File: src/rtl/seg_scan_decoder.sv
// Receiver for a multiplexed seven-segment scan bus: waits for each anode dwell to settle,
// decodes the cathode glyph into its digit slot and pulses frame_done once every slot is seen.
// Hex glyphs A-F are decoded only when SEG_DECODE_HEX_EN is defined.
module seg_scan_decoder #(
  parameter int unsigned NUM_DIGITS     = 8,
  parameter int unsigned SETTLE_CYCLES  = 4,
  parameter int unsigned AN_ACTIVE_LOW  = 1,
  parameter int unsigned CAT_ACTIVE_LOW = 1
) (
  input  logic                    clk,
  input  logic                    reset,
  input  logic [NUM_DIGITS-1:0]   an_in,
  input  logic [6:0]              cat_in,
  input  logic                    dp_in,
  input  logic                    clear,
  output logic [4*NUM_DIGITS-1:0] digits,
  output logic [NUM_DIGITS-1:0]   dp_out,
  output logic [NUM_DIGITS-1:0]   blank,
  output logic [NUM_DIGITS-1:0]   invalid,
  output logic [NUM_DIGITS-1:0]   digit_valid,
  output logic                    frame_done,
  output logic                    scan_error
);

  localparam int unsigned CNT_W  = 8;
  localparam int unsigned SEG_W  = 7;
  localparam int unsigned NIB_W  = 4;
  localparam int unsigned DIG_W  = NIB_W * NUM_DIGITS;
  localparam bit          AN_INV  = (AN_ACTIVE_LOW != 0);
  localparam bit          CAT_INV = (CAT_ACTIVE_LOW != 0);
  localparam logic [CNT_W-1:0]      SETTLE_MAX = CNT_W'(SETTLE_CYCLES);
  localparam logic [CNT_W-1:0]      CAPTURE_AT = CNT_W'(SETTLE_CYCLES - 1);
  localparam logic [NUM_DIGITS-1:0] AN_IDLE    = AN_INV ? '1 : '0;
  localparam logic [DIG_W-1:0]      DIGITS_RST = {NUM_DIGITS{4'hF}};

  typedef struct packed {
    logic [NIB_W-1:0] nib;
    logic             blank;
    logic             inv;
  } glyph_t;

  // Active-high g..a pattern to nibble; unknown patterns flag invalid.
  function automatic glyph_t decode_seg(input logic [SEG_W-1:0] seg);
    glyph_t g;
    g.nib   = 4'hF;
    g.blank = 1'b0;
    g.inv   = 1'b0;
    case (seg)
      7'h3F: g.nib = 4'h0;
      7'h06: g.nib = 4'h1;
      7'h5B: g.nib = 4'h2;
      7'h4F: g.nib = 4'h3;
      7'h66: g.nib = 4'h4;
      7'h6D: g.nib = 4'h5;
      7'h7D: g.nib = 4'h6;
      7'h07: g.nib = 4'h7;
      7'h7F: g.nib = 4'h8;
      7'h6F: g.nib = 4'h9;
      7'h00: g.blank = 1'b1;
`ifdef SEG_DECODE_HEX_EN
      7'h77: g.nib = 4'hA;
      7'h7C: g.nib = 4'hB;
      7'h39: g.nib = 4'hC;
      7'h5E: g.nib = 4'hD;
      7'h79: g.nib = 4'hE;
      7'h71: g.nib = 4'hF;
`endif
      default: g.inv = 1'b1;
    endcase
    return g;
  endfunction

  logic [NUM_DIGITS-1:0] an_q, an_d;
  logic [CNT_W-1:0]      cnt_q, cnt_d;
  logic                  captured_q, captured_d;
  logic [DIG_W-1:0]      digits_q, digits_d;
  logic [NUM_DIGITS-1:0] dp_q, dp_d;
  logic [NUM_DIGITS-1:0] blank_q, blank_d;
  logic [NUM_DIGITS-1:0] inv_q, inv_d;
  logic [NUM_DIGITS-1:0] valid_q, valid_d;
  logic                  frame_done_q, frame_done_d;
  logic                  scan_error_q, scan_error_d;

  logic [NUM_DIGITS-1:0] an_norm_c;
  logic [SEG_W-1:0]      seg_norm_c;
  logic                  dp_norm_c;
  logic                  stable_c;
  logic                  any_c;
  logic                  onehot_c;
  logic                  capture_pt_c;
  logic                  capture_c;
  logic                  multi_c;
  glyph_t                glyph_c;

  assign an_norm_c    = AN_INV  ? ~an_in  : an_in;
  assign seg_norm_c   = CAT_INV ? ~cat_in : cat_in;
  assign dp_norm_c    = CAT_INV ? ~dp_in  : dp_in;
  assign stable_c     = (an_in == an_q);
  assign any_c        = |an_norm_c;
  assign onehot_c     = any_c && ((an_norm_c & (an_norm_c - NUM_DIGITS'(1))) == '0);
  assign capture_pt_c = stable_c && (cnt_q == CAPTURE_AT) && !captured_q;
  assign capture_c    = capture_pt_c && onehot_c;
  assign multi_c      = capture_pt_c && any_c && !onehot_c;
  assign glyph_c      = decode_seg(seg_norm_c);

  // Dwell tracking: restart on any anode change, saturate once settled.
  always_comb begin
    an_d       = an_in;
    cnt_d      = cnt_q;
    captured_d = captured_q;
    if (!stable_c) begin
      cnt_d      = '0;
      captured_d = 1'b0;
    end else begin
      if (cnt_q < SETTLE_MAX) begin
        cnt_d = cnt_q + CNT_W'(1);
      end
      if (capture_pt_c) begin
        captured_d = 1'b1;
      end
    end
  end

  // Slot capture and frame bookkeeping; clear overrides both.
  always_comb begin
    digits_d     = digits_q;
    dp_d         = dp_q;
    blank_d      = blank_q;
    inv_d        = inv_q;
    valid_d      = valid_q;
    frame_done_d = 1'b0;
    scan_error_d = scan_error_q;
    if (valid_q == '1) begin
      valid_d      = '0;
      frame_done_d = 1'b1;
    end
    if (capture_c) begin
      for (int i = 0; i < NUM_DIGITS; i++) begin
        if (an_norm_c[i]) begin
          digits_d[NIB_W*i +: NIB_W] = glyph_c.nib;
          dp_d[i]    = dp_norm_c;
          blank_d[i] = glyph_c.blank;
          inv_d[i]   = glyph_c.inv;
          valid_d[i] = 1'b1;
        end
      end
    end
    if (multi_c) begin
      scan_error_d = 1'b1;
    end
    if (clear) begin
      digits_d     = DIGITS_RST;
      dp_d         = dp_q;
      blank_d      = blank_q;
      inv_d        = inv_q;
      valid_d      = '0;
      frame_done_d = 1'b0;
      scan_error_d = 1'b0;
    end
  end

  always_ff @(posedge clk or posedge reset) begin
    if (reset) begin
      an_q         <= AN_IDLE;
      cnt_q        <= '0;
      captured_q   <= 1'b0;
      digits_q     <= DIGITS_RST;
      dp_q         <= '0;
      blank_q      <= '0;
      inv_q        <= '0;
      valid_q      <= '0;
      frame_done_q <= 1'b0;
      scan_error_q <= 1'b0;
    end else begin
      an_q         <= an_d;
      cnt_q        <= cnt_d;
      captured_q   <= captured_d;
      digits_q     <= digits_d;
      dp_q         <= dp_d;
      blank_q      <= blank_d;
      inv_q        <= inv_d;
      valid_q      <= valid_d;
      frame_done_q <= frame_done_d;
      scan_error_q <= scan_error_d;
    end
  end

  assign digits      = digits_q;
  assign dp_out      = dp_q;
  assign blank       = blank_q;
  assign invalid     = inv_q;
  assign digit_valid = valid_q;
  assign frame_done  = frame_done_q;
  assign scan_error  = scan_error_q;

endmodule

File: config.mk
export PLATFORM = asap7
export DESIGN_NAME = seg_scan_decoder
export DESIGN_NICKNAME = d
export VERILOG_FILES = /design/src/rtl/seg_scan_decoder.sv
export SDC_FILE = /design/constraint.sdc
export NUM_CORES = 1
export LEC_CHECK = 0
export ABC_CLOCK_PERIOD_IN_PS = 763
export BUFFER_PORTS_ARGS = -buffer_cell BUFx2_ASAP7_75t_R
export CAP_MARGIN = 20
export CORE_ASPECT_RATIO = 0.5
export CORE_MARGIN = 2
export CORE_UTILIZATION = 53
export CORNER = TC
export DETAILED_ROUTE_END_ITERATION = 8
export PLACE_DENSITY = 0.77
export SYNTH_ARGS = -nofsm -noshare
export SYNTH_HDL_FRONTEND = slang
export SYNTH_SLANG_ARGS = --single-unit
export TNS_END_PERCENT = 10
File: constraint.sdc
# times in ps, capacitances in fF
create_clock -name clk -period 763 [get_ports clk]
set_clock_uncertainty 15 [all_clocks]
set_input_delay 0 -clock clk [delete_from_list [all_inputs] [get_ports clk]]
set_output_delay 0 -clock clk [all_outputs]
set_load 5 [all_outputs]
======== After elaboration in Yosys (flattened, before gate mapping) ========
Index checks and enable logic that the tools add are counted.
storage, ports and cells
  register bits after elaboration ......... 83
  input bits .............................. 19
  output and inout bits ................... 66
  word-level logic and storage cells ...... 131
operators by class
  $add $sub $neg .......................... 2
  order comparisons ....................... 1
  equal/unequal tests ..................... 15
  multiplexer cells ....................... 32
  bitwise operators ....................... 5
  reduce and logical (&&, ||, !) cells .... 38
operators by type and width
  cell                                                 number
  two-way mux 32 bit                                   2
  equality test 7 bit, second input constant           7
  two-way mux 8 bit                                    5
  case mux 4 bit (10 select lines)                     1
  two-way mux 4 bit                                    8
  AND reduction 3 bit                                  8
  nonzero test 2 bit                                   10
  two-way mux 1 bit                                    16
  AND reduction 2 bit                                  8
  equality test 7 x 3 -> 1 bit, second input constant  2
  OR reduction 11 bit                                  1
  adder 8 x 1 -> 8 bit, second input constant          1
  bitwise AND 8 bit                                    1
  equality test 8 x 2 -> 1 bit, second input constant  1
  equality test 8 bit                                  1
  equality test 8 bit, second input constant           1
  logical NOT 8 bit                                    1
  < comparator 8 x 3 -> 1 bit, second input constant   1
  NOT 8 bit                                            1
  OR reduction 8 bit                                   1
  subtractor 8 x 1 -> 8 bit, second input constant     1
  equality test 7 x 6 -> 1 bit, second input constant  1
  logical NOT 7 bit                                    1
  NOT 7 bit                                            1
  4 further kinds                                      12

======== Longest topological paths before layout ========
Gate-level depths: netlist of run 1.
  word-level depth ........................ 9
  mapped depth ............................ 9
  mapped depth without buffers ............ 6

======== Worst setup path after synthesis of run 1 ========
OpenSTA, ideal clock, no wires.
  path type ............................... reg2reg
  start point ............................. reg cnt_q[5]
  end point ............................... reg blank_q[6] (netlist: blank[6])
  library setup time ...................... 18.9 ps
  arrival ................................. 274.2 ps
  data required time ...................... 729.1 ps
  path slack .............................. 454.9 ps
  stages on the path, launching flop included .. 9
  buffers on the path ..................... 2
  clock period less this slack ............ 308.1 ps
  cells stage by stage .................... DFFASRHQNx1 AND4x1 AND4x1 AND4x1 OA211x2 BUFx6f BUFx12f AND3x1 AO21x2
between the ends
  cells in the longest elaborated chain, start to end .. 5
ends and longest elaborated chain
  what                            RTL line  RTL
  start: declaration              74        logic [CNT_W-1:0] cnt_q, cnt_d;
  start signal: assignment        176       cnt_q <= cnt_d;
  equality test 8 x 2 -> 1 bit    101       assign capture_pt_c = stable_c && (cnt_q == CAPTURE_AT) && !captured_q;
  logical AND 1 bit (2 in a row)  101
  logical AND 1 bit               102       assign capture_c = capture_pt_c && onehot_c;
  AND reduction 3 bit (no line)   -
  end signal: assignment          180       blank_q <= blank_d;
  end: declaration                78        logic [NUM_DIGITS-1:0] blank_q, blank_d;
Every way passes these cells.
A chain may end at the register's enable or synchronous reset.

======== Final worst setup path of run 1 ========
  start point ............................. reg cnt_q[6]
  end point ............................... reg dp_q[3] (netlist: dp_out[3])
between the ends
  cells in the longest elaborated chain, start to end .. 5
ends and longest elaborated chain
  what                            RTL line  RTL
  equality test 8 x 2 -> 1 bit    101
  logical AND 1 bit (2 in a row)  101
  logical AND 1 bit               102
  AND reduction 3 bit (no line)   -
  end signal: assignment          179       dp_q <= dp_d;
  end: declaration                77        logic [NUM_DIGITS-1:0] dp_q, dp_d;
Every way passes these cells.

==> impl_results.html, run 1 <==
<table>
<tr><th>Metric</th><th>Value</th></tr>
<tr><th colspan="2">Run status</th></tr>
<tr><td>Outcome</td><td>complete, no violations</td></tr>
<tr><th colspan="2">Logic synthesis</th></tr>
<tr><td>Number of synthesis warnings</td><td>1</td></tr>
<tr><td>Seq/Total Area, Yosys</td><td>0.5188</td></tr>
<tr><td>FFs w/ async S/R, synth</td><td>1.000</td></tr>
<tr><td>Number of instances in the synthesized netlist</td><td>413</td></tr>
<tr><td>Most instantiated flip-flop cell in the synthesis netlist</td><td>DFFASRHQNx1_ASAP7_75t_R</td></tr>
<tr><td>Synth Area per Inst</td><td>roughly 0.15 µm²</td></tr>
<tr><td>Synthesized-area fraction occupied by ao, oa, aoi and oai cells</td><td>0.1654</td></tr>
<tr><td>Main combinational cell family by area after synthesis</td><td>simple AND/OR/NAND/NOR gates</td></tr>
<tr><td>Synthesized-area fraction occupied by adder cells</td><td>0.002163</td></tr>
<tr><td>Netlist area before placement</td><td>60.65 µm²</td></tr>
<tr><td>Synth Register Bits</td><td>83</td></tr>
<tr><td>Top cells by instance count after synthesis</td><td>87 x INVx1_ASAP7_75t_R, 83 x DFFASRHQNx1_ASAP7_75t_R, 38 x OR3x1_ASAP7_75t_R</td></tr>
<tr><td>Most area-consuming cells after synthesis</td><td>DFFASRHQNx1_ASAP7_75t_R 52%, INVx1_ASAP7_75t_R 6.3%, OA21x2_ASAP7_75t_R 6.1%</td></tr>
<tr><td>Most numerous cell in the Yosys netlist</td><td>INVx1_ASAP7_75t_R</td></tr>
<tr><td>Synth top area share</td><td>0.5187</td></tr>
<tr><td>Xor/xnor share of the synthesized area</td><td>0.02668</td></tr>
<tr><td>Simple-gate area share of the yosys netlist</td><td>0.1950</td></tr>
<tr><td>Cell type contributing the most total cell area after synthesis</td><td>DFFASRHQNx1_ASAP7_75t_R</td></tr>
<tr><td>Count of distinct cell types in the synthesized netlist</td><td>34</td></tr>
<tr><th colspan="2">Pwr</th></tr>
<tr><td>Switching Share</td><td>0.2808</td></tr>
<tr><td>Power share of the combinational group</td><td>0.112</td></tr>
<tr><td>Internal cell power</td><td>144.3 µW</td></tr>
<tr><td>Power share of the sequential group</td><td>0.482</td></tr>
<tr><td>Net switching component of the power</td><td>56.36 µW</td></tr>
<tr><td>Peak ir drop on the vdd network</td><td>0.9779 mV</td></tr>
<tr><td>Power per cell area</td><td>around 2600 mW/mm²</td></tr>
<tr><td>Leakage</td><td>~64 nW</td></tr>
<tr><td>Clock power share</td><td>0.407</td></tr>
<tr><th colspan="2">Clocking</th></tr>
<tr><td>Clock Tree Root</td><td>BUFx4_ASAP7_75t_R</td></tr>
<tr><td>Clock tree buffer depth</td><td>2</td></tr>
<tr><td>Number of buffers created by CTS</td><td>9</td></tr>
<tr><td>Clk sinks</td><td>between 80 and 90</td></tr>
<tr><td>H-Tree Depth</td><td>3</td></tr>
<tr><td>TritonCTS clock tree</td><td>done</td></tr>
<tr><td>Register clock-pin slew on the reported worst setup and hold paths</td><td>between 20 and 25 ps</td></tr>
<tr><td>Number of setup buffers added after CTS</td><td>0</td></tr>
<tr><td>Insertion delay of the later-clocked pin in the worst-skew pair</td><td>~64 ps</td></tr>
<tr><th colspan="2">Flow run</th></tr>
<tr><td>MaxCap Viol Count</td><td>0</td></tr>
<tr><th colspan="2">STA</th></tr>
<tr><td>Setup slack after layout</td><td>334.0 ps</td></tr>
<tr><td>Total setup violations reported at the end of the flow</td><td>0</td></tr>
<tr><td>Number of endpoints with negative hold slack in the final report</td><td>0</td></tr>
<tr><td>Min Clock Period, post-route</td><td>about 430 ps</td></tr>
<tr><td>Worst slew pin tran</td><td>between 150 and 200 ps</td></tr>
<tr><td>Ratio of final minimum period to clock period</td><td>0.5623</td></tr>
<tr><td>Number of pins with negative max-slew slack in the final report</td><td>0</td></tr>
<tr><td>Unrepaired setup endpoints after global routing</td><td>no</td></tr>
<tr><td>Tightest hold margin</td><td>4.606 ps</td></tr>
<tr><td>Relative max-transition margin</td><td>0.4285</td></tr>
<tr><td>Setup tns final</td><td>0 ps</td></tr>
<tr><td>Maximum achievable frequency</td><td>2.331 GHz</td></tr>
<tr><th colspan="2">Setup path</th></tr>
<tr><td>Data arrival time of the critical path</td><td>462 ps</td></tr>
<tr><td>Endpoint kind of the worst setup timing path</td><td>flip-flop</td></tr>
<tr><td>Required arrival time at the worst endpoint</td><td>796 ps</td></tr>
<tr><td>Maximum fanout count along the critical path</td><td>36</td></tr>
<tr><td>Worst Path Class, Setup</td><td>reg -&gt; reg</td></tr>
<tr><td>Startpoint type of the worst setup path</td><td>flip-flop</td></tr>
<tr><th colspan="2">Floorplanning</th></tr>
<tr><td>Boundary pin count</td><td>85</td></tr>
<tr><td>Row count</td><td>27</td></tr>
<tr><td>Die width</td><td>19.13 µm</td></tr>
<tr><td>Die Span Y</td><td>11.56 µm</td></tr>
<tr><td>Initial Utilization</td><td>0.5522</td></tr>
<tr><td>Die outline area</td><td>221.2 µm²</td></tr>
<tr><td>Placeable core area</td><td>roughly 110 µm²</td></tr>
<tr><th colspan="2">Finish</th></tr>
<tr><td>Area growth from synthesis to layout</td><td>24.88%</td></tr>
<tr><td>Nets</td><td>647</td></tr>
<tr><td>Diodes inserted</td><td>0</td></tr>
<tr><td>Share of cells above drive strength 1</td><td>0.3867</td></tr>
<tr><th colspan="2">Detailed routing</th></tr>
<tr><td>DRC violation total after the first TritonRoute iteration</td><td>155</td></tr>
<tr><td>Post-detailed-routing wire length</td><td>1397 µm</td></tr>
<tr><td>Final ANT Viol Nets</td><td>0</td></tr>
<tr><td>Wire length per cell</td><td>2.039 µm</td></tr>
<tr><td>Vias post-DR</td><td>between 4k and 5k</td></tr>
<tr><td>Drc violations</td><td>0</td></tr>
<tr><td>Initial DRT Pass Iterations</td><td>4</td></tr>
<tr><td>Via-to-Cell Ratio</td><td>6.822</td></tr>
<tr><th colspan="2">Place</th></tr>
<tr><td>Port Buf Inserts</td><td>84</td></tr>
<tr><td>Post-Place Worst Slack</td><td>between 300 and 400 ps</td></tr>
<tr><td>Gpl congestion</td><td>0.5702</td></tr>
<tr><td>DP HPWL</td><td>988.3 µm</td></tr>
<tr><th colspan="2">Global route</th></tr>
<tr><td>Global-route wire length before repair</td><td>roughly 2100 µm</td></tr>
<tr><td>GR Util All Layers</td><td>0.07554</td></tr>
<tr><td>Total overflow reported by the global router</td><td>0</td></tr>
<tr><td>Maximum number of pins on one net before global-route repair</td><td>between 40 and 50</td></tr>
<tr><td>Via count of the first global-routing pass</td><td>4130</td></tr>
<tr><th colspan="2">Worst hold path</th></tr>
<tr><td>Hold WC Path Type</td><td>in -&gt; reg</td></tr>
</table>
==> cell families after synthesis <==
| kind of cell | after synthesis |
|---|---|
| compound gates | 93 |
| xor+xnor | 10 |
| fa+ha+maj | 1 |
| buf+inv | 101 |
| flops | 83 |
| other cells | 1 |
| simple gates | 124 |
==> final cells by class <==
type | count | area, µm²
repair buffers | 135 | 9.856
inverters | 88 | 3.893
clock inverters | 1 | 0.07290
well taps | 54 | 1.575
flip-flops and latches | 83 | 31.46
multi-input cells | 228 | 23.61
clock buffers | 13 | 1.648
fillers | 579 | 34.09
tie cells | 83 | 3.630
==> sequential cells by signal (all words and copies together), names as in the netlist <==
| register | cells |
|---|---|
| scan_error | 1 |
| invalid | 8 |
| cnt_q | 8 |
| digits | 32 |
| digit_valid | 8 |
| dp_out | 8 |
| an_q | 8 |
| frame_done | 1 |
| captured_q | 1 |
| blank | 8 |
==> metal layers <==
metal | share of wire | GRT usage | vias to the layer above | routed length (µm)
M1 | - | - | 1708 | -
M2 | 0.35 | 0.1746 | 2493 | 486
M3 | 0.47 | 0.1476 | 403 | 663
M4 | 0.14 | 0.02771 | 69 | 196
M5 | 0.036 | 0.01901 | 0 | 50
M6 | 0 | 0 | 0 | 0
M7 | 0 | 0 | - | 0
==> metrics by stage <==
stage               power [mW]  instances  instance area, µm²    util
finish                  0.2007        685               75.74  0.6896
global route            0.2053        685               75.74  0.6896
CTS                     0.2003        684               75.67  0.6890
detailed placement      0.1176        621               70.38  0.6408
global placement        0.1174        621               70.38  0.6408
floorplan               0.1127        495               64.24       -
==> critical path, cell delays in order (launching register included) <==
cell                     delay [ps]
DFFASRHQNx1_ASAP7_75t_R          65
AND4x1_ASAP7_75t_R               44
AND4x1_ASAP7_75t_R               34
AND4x1_ASAP7_75t_R               59
OA211x2_ASAP7_75t_R             105
NAND2x1_ASAP7_75t_R              40
AOI21x1_ASAP7_75t_R              18
BUFx2_ASAP7_75t_R                20
==> power groups by stage <==
stage               combinational, mW  clock, mW  sequential, mW
floorplan                      0.0127          0          0.0999
global placement               0.0177          0          0.0998
detailed placement             0.0178          0          0.0998
CTS                            0.0219     0.0817          0.0967
global route                   0.0236     0.0851          0.0967
finish                         0.0224     0.0816          0.0967
==> what timing repair did <==
item / 4_1_cts / 5_1_grt
hold endpoints to repair: 118 / 1
hold buffers: 49 / 1
gates resized for setup: 0 / 0
==> worst paths after layout <==
path,from,endpoint,slack (ps),depth (start not counted)
worst min-delay path,an_in[4],an_q[4]$_DFF_PP1_,5,5
worst min register to register,scan_error$_DFFE_PP0P_,scan_error$_DFFE_PP0P_,42,1
worst max register to register,cnt_q[6]$_DFFE_PP0P_,dp_out[3]$_DFFE_PP0P_,334,7
max in group asynchronous,reset,digits[12]$_DFFE_PP1P_,579,8
min in group asynchronous,reset,an_q[5]$_DFF_PP1_,11,7
worst max-delay path,cnt_q[6]$_DFFE_PP0P_,dp_out[3]$_DFFE_PP0P_,334,7
==> layout by cell type, fill, tap and decap left out <==
cell / count
XOR2x2_ASAP7_75t_R: 8
AOI21x1_ASAP7_75t_R: 18
AND5x1_ASAP7_75t_R: 6
NAND2x1_ASAP7_75t_R: 10
AND3x1_ASAP7_75t_R: 17
AND2x2_ASAP7_75t_R: 9
OA211x2_ASAP7_75t_R: 11
INVx3_ASAP7_75t_R: 2
OAI21x1_ASAP7_75t_R: 9
DFFASRHQNx1_ASAP7_75t_R: 83
XOR2x1_ASAP7_75t_R: 1
OR5x1_ASAP7_75t_R: 3
OR2x4_ASAP7_75t_R: 1
AND4x1_ASAP7_75t_R: 7
BUFx3_ASAP7_75t_R: 1
BUFx10_ASAP7_75t_R: 1
MAJx2_ASAP7_75t_R: 1
NAND2x2_ASAP7_75t_R: 5
OR2x2_ASAP7_75t_R: 8
AO21x1_ASAP7_75t_R: 10
BUFx4_ASAP7_75t_R: 9
XNOR2x2_ASAP7_75t_R: 1
BUFx2_ASAP7_75t_R: 134
AO21x2_ASAP7_75t_R: 8
OA21x2_ASAP7_75t_R: 36
BUFx8_ASAP7_75t_R: 3
AND4x2_ASAP7_75t_R: 4
AO211x2_ASAP7_75t_R: 1
INVx2_ASAP7_75t_R: 1
INVx1_ASAP7_75t_R: 86
TIEHIx1_ASAP7_75t_R: 83
OR3x1_ASAP7_75t_R: 38
NOR2x1_ASAP7_75t_R: 8
OR4x1_ASAP7_75t_R: 7
NAND3x1_ASAP7_75t_R: 1
Power figures use the tool's default switching activity.
==> run 2, diff against run 1 <==
Settings changed: ABC_CLOCK_PERIOD_IN_PS 763 to 430.
Clock period 763 ps to 430 ps, I/O delays scaled along.
==> run 2 against run 1 <==
  * Total power up 76%
  * Sequential power increased by 77%
  * First-iteration DRC count down 12%
  * Combinational power increased by 78%
  * Critical path depth is the same
  * Design area about the same
  * Register-to-register slack lost 270 ps
  * Non-clock buffer count is the same
  * Global-route usage increased by 0.099 points
  * Count of clock-buffer cells in the layout is 3 lower
  * Via count barely moved
==> impl_results.html, run 2 (synthesized netlist as in run 1, its figures left out) <==
<table>
<tr><th>Metric</th><th>Value</th></tr>
<tr><th colspan="2">Run status</th></tr>
<tr><td>Outcome</td><td>complete, no violations</td></tr>
<tr><th colspan="2">Detailed routing</th></tr>
<tr><td>Drc violations</td><td>0 (unchanged)</td></tr>
<tr><td>Final ANT Viol Nets</td><td>0 (unchanged)</td></tr>
<tr><td>Top routing layer used</td><td>M5</td></tr>
<tr><td>Wire length per cell</td><td>2.039 µm (about the same)</td></tr>
<tr><td>Initial DRT Pass Iterations</td><td>4 (unchanged)</td></tr>
<tr><td>Routed wire length on M3</td><td>637 µm (-3.9%)</td></tr>
<tr><td>Via-to-Cell Ratio</td><td>6.803 (-0.27%)</td></tr>
<tr><td>DRC violation total after the first TritonRoute iteration</td><td>137 (-12%)</td></tr>
<tr><td>Routed length on M2</td><td>508 µm (+4.5%)</td></tr>
<tr><td>Vias post-DR</td><td>4674 (+0.021%)</td></tr>
<tr><td>Routed length on M4</td><td>198 µm (+1.0%)</td></tr>
<tr><td>Post-detailed-routing wire length</td><td>1401 µm (+0.29%)</td></tr>
<tr><th colspan="2">Global route</th></tr>
<tr><td>GR Util All Layers</td><td>0.07653 (+0.0009856)</td></tr>
<tr><td>Via count of the first global-routing pass</td><td>4230 (+2.4%)</td></tr>
<tr><td>Total overflow reported by the global router</td><td>0 (unchanged)</td></tr>
<tr><td>Maximum number of pins on one net before global-route repair</td><td>43 (+4.9%)</td></tr>
<tr><td>Global-route wire length before repair</td><td>2188 µm (+1.9%)</td></tr>
<tr><th colspan="2">Place</th></tr>
<tr><td>DP HPWL</td><td>1006 µm (+1.8%)</td></tr>
<tr><td>Gpl congestion</td><td>0.5664 (-0.67%)</td></tr>
<tr><td>Port Buf Inserts</td><td>84 (unchanged)</td></tr>
<tr><th colspan="2">Finish</th></tr>
<tr><td>Area growth from synthesis to layout</td><td>25.00% (about the same)</td></tr>
<tr><td>Max reg flops</td><td>32 (unchanged)</td></tr>
<tr><td>Share of cells above drive strength 1</td><td>0.3886 (+0.001938)</td></tr>
<tr><td>Diodes inserted</td><td>0 (unchanged)</td></tr>
<tr><td>Leading cell type in the layout, fill and taps excluded</td><td>BUFx2_ASAP7_75t_R</td></tr>
<tr><td>Nets</td><td>647 (unchanged)</td></tr>
<tr><td>Most frequent cells in the layout</td><td>132 x BUFx2_ASAP7_75t_R, 86 x INVx1_ASAP7_75t_R, 83 x DFFASRHQNx1_ASAP7_75t_R, 83 x TIEHIx1_ASAP7_75t_R, 38 x OR3x1_ASAP7_75t_R</td></tr>
<tr><th colspan="2">STA</th></tr>
<tr><td>Ratio of final minimum period to clock period</td><td>0.8579 (+0.2957)</td></tr>
<tr><td>Maximum achievable frequency</td><td>2.711 GHz (+16%)</td></tr>
<tr><td>Worst slew pin tran</td><td>197.2 ps (+14.34 ps)</td></tr>
<tr><td>Total setup violations reported at the end of the flow</td><td>0 (unchanged)</td></tr>
<tr><td>Min Clock Period, post-route</td><td>368.9 ps (-60.11 ps)</td></tr>
<tr><td>Number of endpoints with negative hold slack in the final report</td><td>0 (unchanged)</td></tr>
<tr><td>Tightest hold margin</td><td>3.196 ps (-1.411 ps)</td></tr>
<tr><td>Unrepaired setup endpoints after global routing</td><td>no</td></tr>
<tr><td>Number of pins with negative max-slew slack in the final report</td><td>0 (unchanged)</td></tr>
<tr><td>Relative max-transition margin</td><td>0.3837 (-0.04480)</td></tr>
<tr><td>Setup tns final</td><td>0 ps (unchanged)</td></tr>
<tr><th colspan="2">Floorplanning</th></tr>
<tr><td>Boundary pin count</td><td>85 (unchanged)</td></tr>
<tr><td>Die outline area</td><td>221.2 µm² (unchanged)</td></tr>
<tr><td>Row count</td><td>27 (unchanged)</td></tr>
<tr><td>Die width</td><td>19.13 µm (unchanged)</td></tr>
<tr><td>Initial Utilization</td><td>0.5522 (unchanged)</td></tr>
<tr><td>Placeable core area</td><td>109.8 µm² (unchanged)</td></tr>
<tr><td>Die Span Y</td><td>11.56 µm (unchanged)</td></tr>
<tr><th colspan="2">Pwr</th></tr>
<tr><td>Leakage</td><td>64.12 nW (+0.34%)</td></tr>
<tr><td>Peak ir drop on the vdd network</td><td>2.261 mV (+130%)</td></tr>
<tr><td>Post-route total power</td><td>353.0 µW (+76%)</td></tr>
<tr><td>Power per cell area</td><td>4655 mW/mm² (+76%)</td></tr>
<tr><th colspan="2">Worst hold path</th></tr>
<tr><td>Hold WC Path Type</td><td>in -&gt; async</td></tr>
<tr><th colspan="2">Setup path</th></tr>
<tr><td>Required arrival time at the worst endpoint</td><td>464 ps (-332 ps)</td></tr>
<tr><td>Endpoint kind of the worst setup timing path</td><td>flip-flop</td></tr>
<tr><td>Worst R2R Start</td><td>cnt_q[5]$_DFFE_PP0P_</td></tr>
<tr><td>Startpoint type of the worst setup path</td><td>flip-flop</td></tr>
<tr><td>Maximum fanout count along the critical path</td><td>36 (unchanged)</td></tr>
<tr><td>Worst Path Class, Setup</td><td>reg -&gt; reg</td></tr>
<tr><td>Launch point of the worst path</td><td>cnt_q[5]$_DFFE_PP0P_</td></tr>
<tr><td>Data arrival time of the critical path</td><td>403 ps (-59 ps)</td></tr>
<tr><th colspan="2">Clocking</th></tr>
<tr><td>TritonCTS clock tree</td><td>done</td></tr>
<tr><td>Register clock-pin slew on the reported worst setup and hold paths</td><td>27 ps (+5 ps)</td></tr>
<tr><td>Insertion delay of the later-clocked pin in the worst-skew pair</td><td>66 ps (+3 ps)</td></tr>
<tr><td>Number of setup buffers added after CTS</td><td>0 (unchanged)</td></tr>
<tr><td>Clk sinks</td><td>83 (unchanged)</td></tr>
<tr><td>Clock tree buffer depth</td><td>2 (unchanged)</td></tr>
<tr><td>H-Tree Depth</td><td>3 (unchanged)</td></tr>
<tr><td>Clock Tree Root</td><td>BUFx4_ASAP7_75t_R</td></tr>
<tr><td>Number of buffers created by CTS</td><td>9 (unchanged)</td></tr>
<tr><th colspan="2">Flow run</th></tr>
<tr><td>MaxCap Viol Count</td><td>0 (unchanged)</td></tr>
</table>
==> run 2: cell count changes in the layout (fill, tap and decap cells not counted) <==
| cell | before | now |
|---|---|---|
| INVx6_ASAP7_75t_R | 0 | 1 |
| BUFx3_ASAP7_75t_R | 1 | 2 |
| BUFx2_ASAP7_75t_R | 134 | 132 |
| INVx5_ASAP7_75t_R | 0 | 3 |
| INVx4_ASAP7_75t_R | 0 | 1 |
| BUFx8_ASAP7_75t_R | 3 | 0 |
| BUFx6f_ASAP7_75t_R | 0 | 1 |
==> run 2: cell type report <==
type / count / area [µm²]
timing repair buffer: 135 / 9.944
tap: 54 / 1.575
clock inverter: 6 / 0.5832
clock buffer: 10 / 1.123
multi-input combinational: 228 / 23.61
sequential: 83 / 31.46
tie: 83 / 3.630
inverter: 88 / 3.893
fill: 588 / 34.02
==> run 2: repair_timing <==
action / in CTS / in global routing
resized for setup: 0 / 0
hold endpoints to repair: 118 / 0
hold buffers: 48 / 0
==> run 2: final timing paths <==
path / endpoint / slack, ps / depth (start not counted)
min in group clk: an_q[1]$_DFF_PP1_ / 4 / 5
max reg2reg: invalid[0]$_DFFE_PP0P_ / 61 / 7
min reg2reg: dp_out[4]$_DFFE_PP0P_ / 41 / 1
max: invalid[0]$_DFFE_PP0P_ / 61 / 7
min: digits[20]$_DFFE_PP1P_ / 3 / 4
max in group asynchronous: cnt_q[3]$_DFFE_PP0P_ / 290 / 5
==> run 2: through the flow <==
step	cells	instance area (µm²)	util	worst slack, ps
2_1_floorplan	495	64.24	-	30.68
3_3_place_gp	623	70.61	0.6429	76.49
3_5_place_dp	623	70.61	0.6429	73.71
4_1_cts	687	75.82	0.6903	69.42
5_1_grt	687	75.82	0.6903	53.52
6_report	687	75.82	0.6903	61.08
==> run 2: critical path, stage by stage, from the launching register on <==
cell	delay (ps)
DFFASRHQNx1_ASAP7_75t_R	65
AND4x1_ASAP7_75t_R	44
AND4x1_ASAP7_75t_R	33
AND4x1_ASAP7_75t_R	58
OA211x2_ASAP7_75t_R	39
BUFx6f_ASAP7_75t_R	36
AND2x2_ASAP7_75t_R	32
AO21x2_ASAP7_75t_R	20
==> run 2: per-layer routing <==
| layer | track usage | vias to the layer above |
|---|---|---|
| M1 | - | 1710 |
| M2 | 0.1771 | 2507 |
| M3 | 0.1434 | 394 |
| M4 | 0.03175 | 63 |
| M5 | 0.02340 | 0 |
| M6 | 0 | 0 |
| M7 | 0 | - |
==> run 2: power by group <==
part	internal [mW]	leakage (nW)	total [mW]	switching, mW
Sequential	0.171	15.3	0.171	0.000503
Combinational	0.0136	46.8	0.0398	0.0261
Clock	0.0556	2.10	0.142	0.0864
==> run 3, diff against run 2 <==
Settings changed: BUFFER_PORTS_ARGS -buffer_cell BUFx2_ASAP7_75t_R to not set, DONT_BUFFER_PORTS set to 1, PLACE_DENSITY 0.77 to 0.71.
==> run 3 against run 2 <==
  * Sequential share of layout area increased by 1.9 points
  * First-iteration DRC count fell by 22%
  * Register-to-register slack got worse by 19 ps
  * Sequential power about the same
  * Flip-flop and latch count did not move
  * Via count is 0.39% lower
  * Maximum frequency down 7.0%
  * Critical endpoint is now dp_out[7]$_DFFE_PP0P_
  * Highest routed layer unchanged
==> impl_results.html, run 3 (synthesized netlist as in run 1, its figures left out) <==
<table>
<tr><th>Metric</th><th>Value</th></tr>
<tr><th colspan="2">Run status</th></tr>
<tr><td>Outcome</td><td>complete, no violations</td></tr>
<tr><th colspan="2">STA</th></tr>
<tr><td>Ratio of final minimum period to clock period</td><td>0.9222 (+0.06424)</td></tr>
<tr><td>Total setup violations reported at the end of the flow</td><td>0 (unchanged)</td></tr>
<tr><td>Unrepaired setup endpoints after global routing</td><td>no</td></tr>
<tr><td>Min Clock Period, post-route</td><td>396.5 ps (+27.63 ps)</td></tr>
<tr><td>Number of endpoints with negative hold slack in the final report</td><td>0 (unchanged)</td></tr>
<tr><td>Worst slew pin tran</td><td>249.8 ps (+52.60 ps)</td></tr>
<tr><td>Number of pins with negative max-slew slack in the final report</td><td>0 (unchanged)</td></tr>
<tr><td>Setup tns final</td><td>0 ps (unchanged)</td></tr>
<tr><td>Relative max-transition margin</td><td>0.2193 (-0.1644)</td></tr>
<tr><td>Maximum achievable frequency</td><td>2.522 GHz (-7.0%)</td></tr>
<tr><th colspan="2">Global route</th></tr>
<tr><td>Global-route wire length before repair</td><td>2207 µm (+0.87%)</td></tr>
<tr><td>GR Util All Layers</td><td>0.07867 (+0.002138)</td></tr>
<tr><td>Total overflow reported by the global router</td><td>0 (unchanged)</td></tr>
<tr><td>Via count of the first global-routing pass</td><td>3951 (-6.6%)</td></tr>
<tr><td>Maximum number of pins on one net before global-route repair</td><td>45 (+4.7%)</td></tr>
<tr><th colspan="2">Detailed routing</th></tr>
<tr><td>Routed length on M4</td><td>225 µm (+14%)</td></tr>
<tr><td>Vias post-DR</td><td>4656 (-0.39%)</td></tr>
<tr><td>Initial DRT Pass Iterations</td><td>4 (unchanged)</td></tr>
<tr><td>Routed length on M2</td><td>514 µm (+1.2%)</td></tr>
<tr><td>Wire length per cell</td><td>2.292 µm (+12%)</td></tr>
<tr><td>Routed wire length on M3</td><td>666 µm (+4.6%)</td></tr>
<tr><td>Via-to-Cell Ratio</td><td>7.275 (+6.9%)</td></tr>
<tr><td>Drc violations</td><td>0 (unchanged)</td></tr>
<tr><td>DRC violation total after the first TritonRoute iteration</td><td>107 (-22%)</td></tr>
<tr><td>Post-detailed-routing wire length</td><td>1467 µm (+4.7%)</td></tr>
<tr><td>Final ANT Viol Nets</td><td>0 (unchanged)</td></tr>
<tr><th colspan="2">Floorplanning</th></tr>
<tr><td>Die Span Y</td><td>11.56 µm (unchanged)</td></tr>
<tr><td>Boundary pin count</td><td>85 (unchanged)</td></tr>
<tr><td>Initial Utilization</td><td>0.5522 (unchanged)</td></tr>
<tr><td>Die outline area</td><td>221.2 µm² (unchanged)</td></tr>
<tr><td>Die width</td><td>19.13 µm (unchanged)</td></tr>
<tr><td>Placeable core area</td><td>109.8 µm² (unchanged)</td></tr>
<tr><td>Row count</td><td>27 (unchanged)</td></tr>
<tr><th colspan="2">Finish</th></tr>
<tr><td>Area growth from synthesis to layout</td><td>19.59%</td></tr>
<tr><td>Nets</td><td>601 (-7.1%)</td></tr>
<tr><td>Filler Cells Inserted</td><td>585 (-0.51%)</td></tr>
<tr><td>Leading cell type in the layout, fill and taps excluded</td><td>INVx1_ASAP7_75t_R</td></tr>
<tr><td>Share of cells above drive strength 1</td><td>0.3396 (-0.04904)</td></tr>
<tr><td>Diodes inserted</td><td>0 (unchanged)</td></tr>
<tr><td>Finished layout cell area</td><td>72.54 µm² (-4.3%)</td></tr>
<tr><td>Max reg flops</td><td>32 (unchanged)</td></tr>
<tr><td>Area used by multi-input combinational logic</td><td>23.61 µm² (unchanged)</td></tr>
<tr><td>Most frequent cells in the layout</td><td>86 x INVx1_ASAP7_75t_R, 85 x BUFx2_ASAP7_75t_R, 83 x DFFASRHQNx1_ASAP7_75t_R, 83 x TIEHIx1_ASAP7_75t_R, 38 x OR3x1_ASAP7_75t_R</td></tr>
<tr><td>Area occupied by registers</td><td>31.46 µm² (unchanged)</td></tr>
<tr><th colspan="2">Worst hold path</th></tr>
<tr><td>Endpoint, Worst Hold</td><td>frame_done$_DFF_PP0_</td></tr>
<tr><td>Hold WC Path Type</td><td>in -&gt; reg</td></tr>
<tr><td>Number of instances on the worst hold path</td><td>3</td></tr>
<tr><td>Hold path startpoint</td><td>clear</td></tr>
<tr><th colspan="2">Clocking</th></tr>
<tr><td>Register clock-pin slew on the reported worst setup and hold paths</td><td>25 ps (-3 ps)</td></tr>
<tr><td>TritonCTS clock tree</td><td>done</td></tr>
<tr><td>Number of buffers created by CTS</td><td>9 (unchanged)</td></tr>
<tr><td>Clock Tree Root</td><td>BUFx4_ASAP7_75t_R</td></tr>
<tr><td>Clk sinks</td><td>83 (unchanged)</td></tr>
<tr><td>Clock tree buffer depth</td><td>2 (unchanged)</td></tr>
<tr><td>Insertion delay of the later-clocked pin in the worst-skew pair</td><td>64 ps (-2 ps)</td></tr>
<tr><td>CTS Hold Bufs</td><td>85 (+77%)</td></tr>
<tr><td>H-Tree Depth</td><td>3 (unchanged)</td></tr>
<tr><td>Number of setup buffers added after CTS</td><td>0 (unchanged)</td></tr>
<tr><td>Number of instances resized during post-cts repair</td><td>0 (unchanged)</td></tr>
<tr><th colspan="2">Setup path</th></tr>
<tr><td>Data arrival time of the critical path</td><td>441 ps (+38 ps)</td></tr>
<tr><td>Worst R2R Start</td><td>an_q[6]$_DFF_PP1_</td></tr>
<tr><td>Endpoint kind of the worst setup timing path</td><td>flip-flop</td></tr>
<tr><td>Maximum fanout count along the critical path</td><td>18 (-50%)</td></tr>
<tr><td>Minimum setup slack among reg-to-reg paths</td><td>42 ps (-19 ps)</td></tr>
<tr><td>Startpoint type of the worst setup path</td><td>input pin</td></tr>
<tr><td>Required arrival time at the worst endpoint</td><td>475 ps (+11 ps)</td></tr>
<tr><td>Worst Path Class, Setup</td><td>in -&gt; reg</td></tr>
<tr><td>Worst r2r path cells</td><td>10 (+3)</td></tr>
<tr><td>Capturing point of the worst reg2reg path</td><td>dp_out[7]$_DFFE_PP0P_</td></tr>
<tr><th colspan="2">Place</th></tr>
<tr><td>Gpl congestion</td><td>0.5699 (+0.62%)</td></tr>
<tr><td>Port Buf Inserts</td><td>0 (-100%)</td></tr>
<tr><td>DP HPWL</td><td>964 µm (-4.2%)</td></tr>
<tr><td>Area of placed instances</td><td>64.63 µm² (-8.5%)</td></tr>
<tr><th colspan="2">Flow run</th></tr>
<tr><td>MaxCap Viol Count</td><td>0 (unchanged)</td></tr>
<tr><th colspan="2">Pwr</th></tr>
<tr><td>Peak ir drop on the vdd network</td><td>1.601 mV (-29%)</td></tr>
<tr><td>Power per cell area</td><td>4846 mW/mm² (+4.1%)</td></tr>
<tr><td>Leakage</td><td>57.83 nW (-9.8%)</td></tr>
<tr><td>Post-route total power</td><td>351.5 µW (-0.40%)</td></tr>
</table>
==> run 3: cell count changes in the layout (fill, tap and decap cells not counted) <==
cell	delta
BUFx2_ASAP7_75t_R	-47
BUFx8_ASAP7_75t_R	+3
INVx5_ASAP7_75t_R	-3
BUFx10_ASAP7_75t_R	-1
BUFx6f_ASAP7_75t_R	+1
INVx3_ASAP7_75t_R	+1
INVx4_ASAP7_75t_R	-1
==> run 3: how the worst max path moves through the flow <==
stage	slack, ps	from	to
after floorplan	31	reset	an_q[0]$_DFF_PP1_
after detailed placement	80	cnt_q[3]$_DFFE_PP0P_	blank[4]$_DFFE_PP0P_
after CTS	47	an_in[6]	dp_out[7]$_DFFE_PP0P_
final	33	an_in[6]	dp_out[7]$_DFFE_PP0P_
after global placement	81	cnt_q[4]$_DFFE_PP0P_	blank[3]$_DFFE_PP0P_
after global routing	29	an_in[6]	dp_out[7]$_DFFE_PP0P_
==> run 3: final cells by class <==
cell class,instances,share of cell area
clock inverters,3,0.003618
repair buffers,89,0.09186
flip-flops and latches,83,0.4338
well taps,54,0.02171
clock buffers,12,0.01990
multi-input cells,228,0.3254
tie cells,83,0.05005
inverters,88,0.05367
==> run 3: worst max-delay path: stages <==
cell,delay (ps)
BUFx2_ASAP7_75t_R,15
BUFx2_ASAP7_75t_R,18
BUFx2_ASAP7_75t_R,18
BUFx2_ASAP7_75t_R,23
BUFx2_ASAP7_75t_R,21
BUFx2_ASAP7_75t_R,22
INVx1_ASAP7_75t_R,33
AND5x1_ASAP7_75t_R,49
OR4x1_ASAP7_75t_R,45
OA211x2_ASAP7_75t_R,77
BUFx6f_ASAP7_75t_R,38
AND3x1_ASAP7_75t_R,26
BUFx2_ASAP7_75t_R,19
AOI21x1_ASAP7_75t_R,8
BUFx2_ASAP7_75t_R,20
==> run 3: power breakdown <==
part | internal (mW) | switching (mW) | leakage (nW)
Clock | 0.0644 | 0.0771 | 2.10
Sequential | 0.171 | 0.000533 | 15.3
Combinational | 0.0142 | 0.0243 | 40.5
Total | 0.249 | 0.102 | 57.8
==> run 3: stage by stage <==
stage / util / instances / worst slack, ps / hold WS [ps]
after floorplan: - / 495 / 30.68 / -25.38
after global placement: 0.5885 / 540 / 81.23 / -24.75
after detailed placement: 0.5885 / 540 / 79.53 / -24.73
after CTS: 0.6604 / 640 / 47.05 / 0.5324
after global routing: 0.6604 / 640 / 28.75 / 1.327
final: 0.6604 / 640 / 33.46 / 1.419
==> run 3: layer usage <==
metal  track usage  vias up  part of all wire
M1               -     1618                 -
M2          0.1785     2547              0.35
M3          0.1465      424              0.45
M4         0.03964       67              0.15
M5         0.02193        0             0.041
M6               0        0                 0
M7               0        -                 0
